## src/rtl/tof_cfg_pkg.sv

```systemverilog
// rtl/tof_cfg_pkg.sv - shared constants and types for the ToF configuration register file
// Purpose: register count, host address map, FSM state encoding and STATUS bit positions.
// Ports: none (package).
package tof_cfg_pkg;

  localparam int          NREG   = 66;
  localparam int          AW     = 7;
  localparam int          DW     = 16;
  // Register count as an address-width constant so compares stay width-matched.
  localparam logic [AW-1:0] NREG_A = AW'(NREG);
  localparam logic [AW-1:0] LAST_A = AW'(NREG - 1);

  localparam logic [AW-1:0] ADDR_STATUS = 7'h7E;
  localparam logic [AW-1:0] ADDR_CTRL   = 7'h7F;

  // STATUS = {upd_cnt[7:0], 5'b0, ctrl_ready, dirty, busy}
  localparam int STAT_BUSY    = 0;
  localparam int STAT_DIRTY   = 1;
  localparam int STAT_READY   = 2;
  localparam int STAT_CNT_LSB = 8;

  typedef enum logic [1:0] {
    IDLE = 2'd0,
    COPY = 2'd1,
    REQ  = 2'd2,
    WAIT = 2'd3
  } state_t;

endpackage

```

## src/rtl/tof_cfg_bank.sv

```systemverilog
// rtl/tof_cfg_bank.sv - NREG x 16 dual-bank storage: staging (host side) and active (controller side)
// Purpose: host writes/reads the staging bank, the copy port moves one staging word per cycle into
//          the active bank, and the controller reads the active bank through a registered port.
// Ports:
//   clk_i, rst_i          clock, asynchronous active-low reset (clears both banks)
//   host_wr_i/addr/dat    staging write port (out-of-range addresses ignored)
//   host_rd_dat_o         combinational staging word at host_addr_i (0 when out of range)
//   copy_en_i/copy_idx_i  copy staging[idx] -> active[idx]
//   cfg_addr_i/cfg_dat_o  registered active-bank read, 0 when out of range
module tof_cfg_bank
  import tof_cfg_pkg::*;
(
  input  logic          clk_i,
  input  logic          rst_i,
  input  logic          host_wr_i,
  input  logic [AW-1:0] host_addr_i,
  input  logic [DW-1:0] host_dat_i,
  output logic [DW-1:0] host_rd_dat_o,
  input  logic          copy_en_i,
  input  logic [AW-1:0] copy_idx_i,
  input  logic [AW-1:0] cfg_addr_i,
  output logic [DW-1:0] cfg_dat_o
);

  logic [DW-1:0] r_stg [NREG];
  logic [DW-1:0] r_act [NREG];
  logic [DW-1:0] r_cfg_dat;

  logic w_host_in_range;
  logic w_copy_in_range;
  logic w_cfg_in_range;

  assign w_host_in_range = (host_addr_i < NREG_A);
  assign w_copy_in_range = (copy_idx_i < NREG_A);
  assign w_cfg_in_range  = (cfg_addr_i < NREG_A);

  always_ff @(posedge clk_i or negedge rst_i) begin
    if (!rst_i) begin
      for (int i = 0; i < NREG; i++) r_stg[i] <= '0;
    end else if (host_wr_i && w_host_in_range) begin
      r_stg[host_addr_i] <= host_dat_i;
    end
  end

  // The copy samples the pre-edge staging value, so a host write to the word being copied
  // in the same cycle stays in staging only and marks the bank dirty again.
  always_ff @(posedge clk_i or negedge rst_i) begin
    if (!rst_i) begin
      for (int i = 0; i < NREG; i++) r_act[i] <= '0;
    end else if (copy_en_i && w_copy_in_range) begin
      r_act[copy_idx_i] <= r_stg[copy_idx_i];
    end
  end

  always_ff @(posedge clk_i or negedge rst_i) begin
    if (!rst_i) begin
      r_cfg_dat <= '0;
    end else begin
      r_cfg_dat <= w_cfg_in_range ? r_act[cfg_addr_i] : '0;
    end
  end

  assign cfg_dat_o     = r_cfg_dat;
  assign host_rd_dat_o = w_host_in_range ? r_stg[host_addr_i] : '0;

endmodule

```

## config.mk

```make
export PLATFORM = asap7
export DESIGN_NAME = tof_cfg_bank
export DESIGN_NICKNAME = d
export VERILOG_FILES = /design/src/rtl/tof_cfg_pkg.sv /design/src/rtl/tof_cfg_bank.sv
export SDC_FILE = /design/constraint.sdc
export NUM_CORES = 2
export LEC_CHECK = 0
export BUFFER_PORTS_ARGS = -buffer_cell BUFx4_ASAP7_75t_R
export CAP_MARGIN = 20
export CORE_MARGIN = 1.5
export CORE_UTILIZATION = 50
export CORNER = TC
export CTS_BUF_LIST = BUFx4_ASAP7_75t_R BUFx8_ASAP7_75t_R BUFx16f_ASAP7_75t_R
export DETAILED_ROUTE_END_ITERATION = 8
export PLACE_DENSITY = 0.68
export SLEW_MARGIN = 5
export SYNTH_ARGS = -nofsm -noshare
export SYNTH_HDL_FRONTEND = slang
export SYNTH_SLANG_ARGS = --single-unit
```

## constraint.sdc

```tcl
# times in ps, capacitances in fF
create_clock -name clk_i -period 390 [get_ports clk_i]
set_clock_uncertainty 5 [all_clocks]
set_input_delay 19.5 -clock clk_i [delete_from_list [all_inputs] [get_ports clk_i]]
set_output_delay 19.5 -clock clk_i [all_outputs]
set_load 5 [all_outputs]
```

==> impl_metrics.ini <==
[status]
outcome = finished with violations
failed_checks = slew limit, setup timing

[timing]
tightest_slew_ps = 321
fin_crit_sh_pct = 122
setup_viol = 655
fmax_mhz = 2090
rsz0062_at_grt = yes
tns_ps = -10733
slew_headroom_pct = -0.236
layout_min_cycle_time_ps = 478
hold_viol_final = 0
setup_slack_ps = -87.6
drv_slew = 7

[yosys]
ys_seq_area_share_pct = 45.8
synth.avg_cell_area_um2 = 0.142
synthTopCellsByArea = DFFASRHQNx1 (46%), AO21x1 (9.3%), OA21x2 (6.9%), NAND2x1 (6.8%), NOR2x1 (6.0%)
syn_area_um2 = 1760
postSynthCellCount = 12500
synth.top_cell.area_share_pct = 45.8
yosys.area.top_type = DFFASRHQNx1
synth-seq-cells = 2128
ys_warn_count = 1
synthDistinctLibCells = 47

[floorplanning]
num_rows = 219
start_util_pct = 50.2
core_region_area_um2 = 3510
dieArea_um2 = 3890
fp.dieH_um = 62.4
die_x_um = 62.4
ios = 73

[clock_tree]
cts-root-buf = BUFx16f
path_clk_slew_ps = 16
htreeDepth = 3
insertion_delay_ps = 132
cts.sinks = 2128
cts.path.max_buffers = 4
cts_tree = done
cts_made_buffers = 121

[detailed_routing]
first_pass_iters = 5
vias = 146000
finalWirelength_um = 62400
route.layer.m2.wl_um = 16900
viasPerCell = 9.14
highest_layer = M7
dr_wl_m3_um = 29800
wl_m4_um = 11100
drc = 0
detail-route-antenna-nets = 0
avgRoutedWirePerCell_um = 3.91
drt_iter0_drc = 4843

[setup_path]
critical_path.max_fanout = 2
slowest_stage = DFFASRHQNx1
crit_required_ps = 366
path_cells = BUFx3, NAND2x1, OA211x2, OR3x1, AO32x1, OA21x2, OR5x1, BUFx6f
worst_ep_arrival_time_ps = 453
critPathCaptureType = output pin
crit_type = reg -> out
max_stage_delay_ps = 63
critPathLaunchType = flip-flop

[final_layout]
drive_above_1_share_pct = 30.1
area_growth_pct = 14.8
nets = 15200
fin_cells = 15900
n_antenna_cell = 0
n_fill_cell = 17300
final_cell_area_um2 = 2020

[place]
routabilityCongestion = 0.695
place_area_um2 = 1930
place_inst = 15400
dpl.hpwl_um = 41500
numPortBuffers = 72

[global_route]
grt_pass1_wl_um = 84200
grt_max_degree = 189
grt_overflow = 0
grt_pass1_vias = 120000
grt_use_total_pct = 18.1

[flow_run]
cap_violations = 0

[worst_hold_path]
hold_path.class = in -> reg

[pwr]
ir_worst_vdd_mv = 6.93
p_per_area_nw_per_um2 = 8500
power_w = 0.0172
leakagePower_nw = 1610
where the power goes:
group | total (W) | switching, W | internal [W]
registers | 0.00748 | 0.000745 | 0.00673
clock network | 0.00488 | 0.00245 | 0.00242
logic | 0.00484 | 0.00235 | 0.00249
metal layers:
metal	vias up	global-route usage, %
M7	-	0.426
M6	26	0.292
M5	154	7.01
M4	2022	6.93
M3	16400	36.6
M2	80900	38.2
M1	46300	-
logic make-up after synthesis:
kind of cell	Yosys count	share of synthesized area [%]
compound gates	4732	28.9
buf+inv	2036	7.56
flops	2128	45.8
other cells	1	0.00248
simple gates	3555	17.8
synth_stat cells, drive strengths merged:
library cell,count
DFFASRHQN,2128
AO21,1873
NAND2,1369
BUF,1270
NOR2,1211
OA21,1195
INV,766
OA211,624
OR3,335
AND2,305
OAI22,279
OA22,169
OR4,121
AO32,101
AND3,91
AO221,90
OAI21,88
OR2,80
AOI21,63
OA222,63
AO222,44
AO33,44
AND4,37
OA31,27
AO22,26
OA33,24
AOI221,10
AOI22,6
AO211,4
OR5,3
NAND3,2
AND5,1
AO31,1
AOI211,1
TIEHI,1
sequential cells by signal, indices dropped and copies added (netlist names):
register / count
cfg_dat_o: 16
r_stg: 1056
r_act: 1056
cell type report:
class,instances,area (um2),share of cell area (%)
Clock buffer,149,43.1,2.13
Clock inverter,74,6.62,0.327
Inverter,766,34.0,1.68
Multi-Input combinational cell,8288,824,40.7
Sequential cell,2128,807,39.9
Tap cell,659,19.2,0.949
Tie cell,2128,93.1,4.60
Timing Repair Buffer,1750,198,9.77
path summary, 6_finish.rpt:
kind | startpoint | to | slack, ps | cells after the start
min in group asynchronous | rst_i | r_act[163] | 29 | 6
setup reg to reg | r_stg[168] | r_act[728] | -46 | 12
hold / removal | copy_en_i | r_act[300] | 16 | 6
max in group asynchronous | rst_i | r_stg[9] | 127 | 7
setup / recovery | r_stg[320] | host_rd_dat_o[0] | -88 | 8
hold reg to reg | r_act[460] | r_act[460] | 65 | 2
cell usage in the layout (no fill, tap or decap), types with 13 or more instances in the layout:
master,instances
AOI21x1,63
BUFx8,15
INVx1,748
BUFx16f,125
AO21x1,1872
OR2x2,80
BUFx3,1003
BUFx2,101
DFFASRHQNx1,2128
AO32x1,101
OAI21x1,88
AO33x2,44
OR3x1,335
OA31x2,27
OA222x2,63
OA33x2,24
NAND2x1,1359
AO221x2,13
OA211x2,624
BUFx10,29
AND3x1,90
OA22x2,169
BUFx6f,490
INVx2,33
AO222x2,44
OAI22x1,279
INVx4,16
AND4x1,37
TIEHIx1,2128
INVx3,25
BUFx12f,63
NOR2x1,1209
BUFx4,63
AND2x2,301
AO22x1,24
OA21x2,1195
AO221x1,78
OR4x1,120
per-stage QoR:
| stage | utilization (%) | setup slack (ps) | hold WS [ps] |
|---|---|---|---|
| final | 57.7 | -87.6 | 16.1 |
| after global placement | 55.1 | -74.6 | 51.4 |
| after detailed placement | 55.1 | -74.2 | 48.6 |
| after floorplan | - | 31.7 | -6.66 |
| after global routing | 57.7 | -92.3 | 13.2 |
| after CTS | 57.1 | -99.9 | 0.253 |
critical path: cells and delay by family, from the launching register on:
family	cells	cell delay (ps)
compound gates	3	97
simple gates	3	110
buf+inv	2	53
flops	1	63
what timing repair did:
item	CTS	global route
hold endpoints to repair	3097	0
pin swaps	64	45
hold buffers	100	0
cloned	13	43
setup buffers	108	72
setup endpoints to repair	135	524
Note: power is estimated with default switching activity, not from simulation.
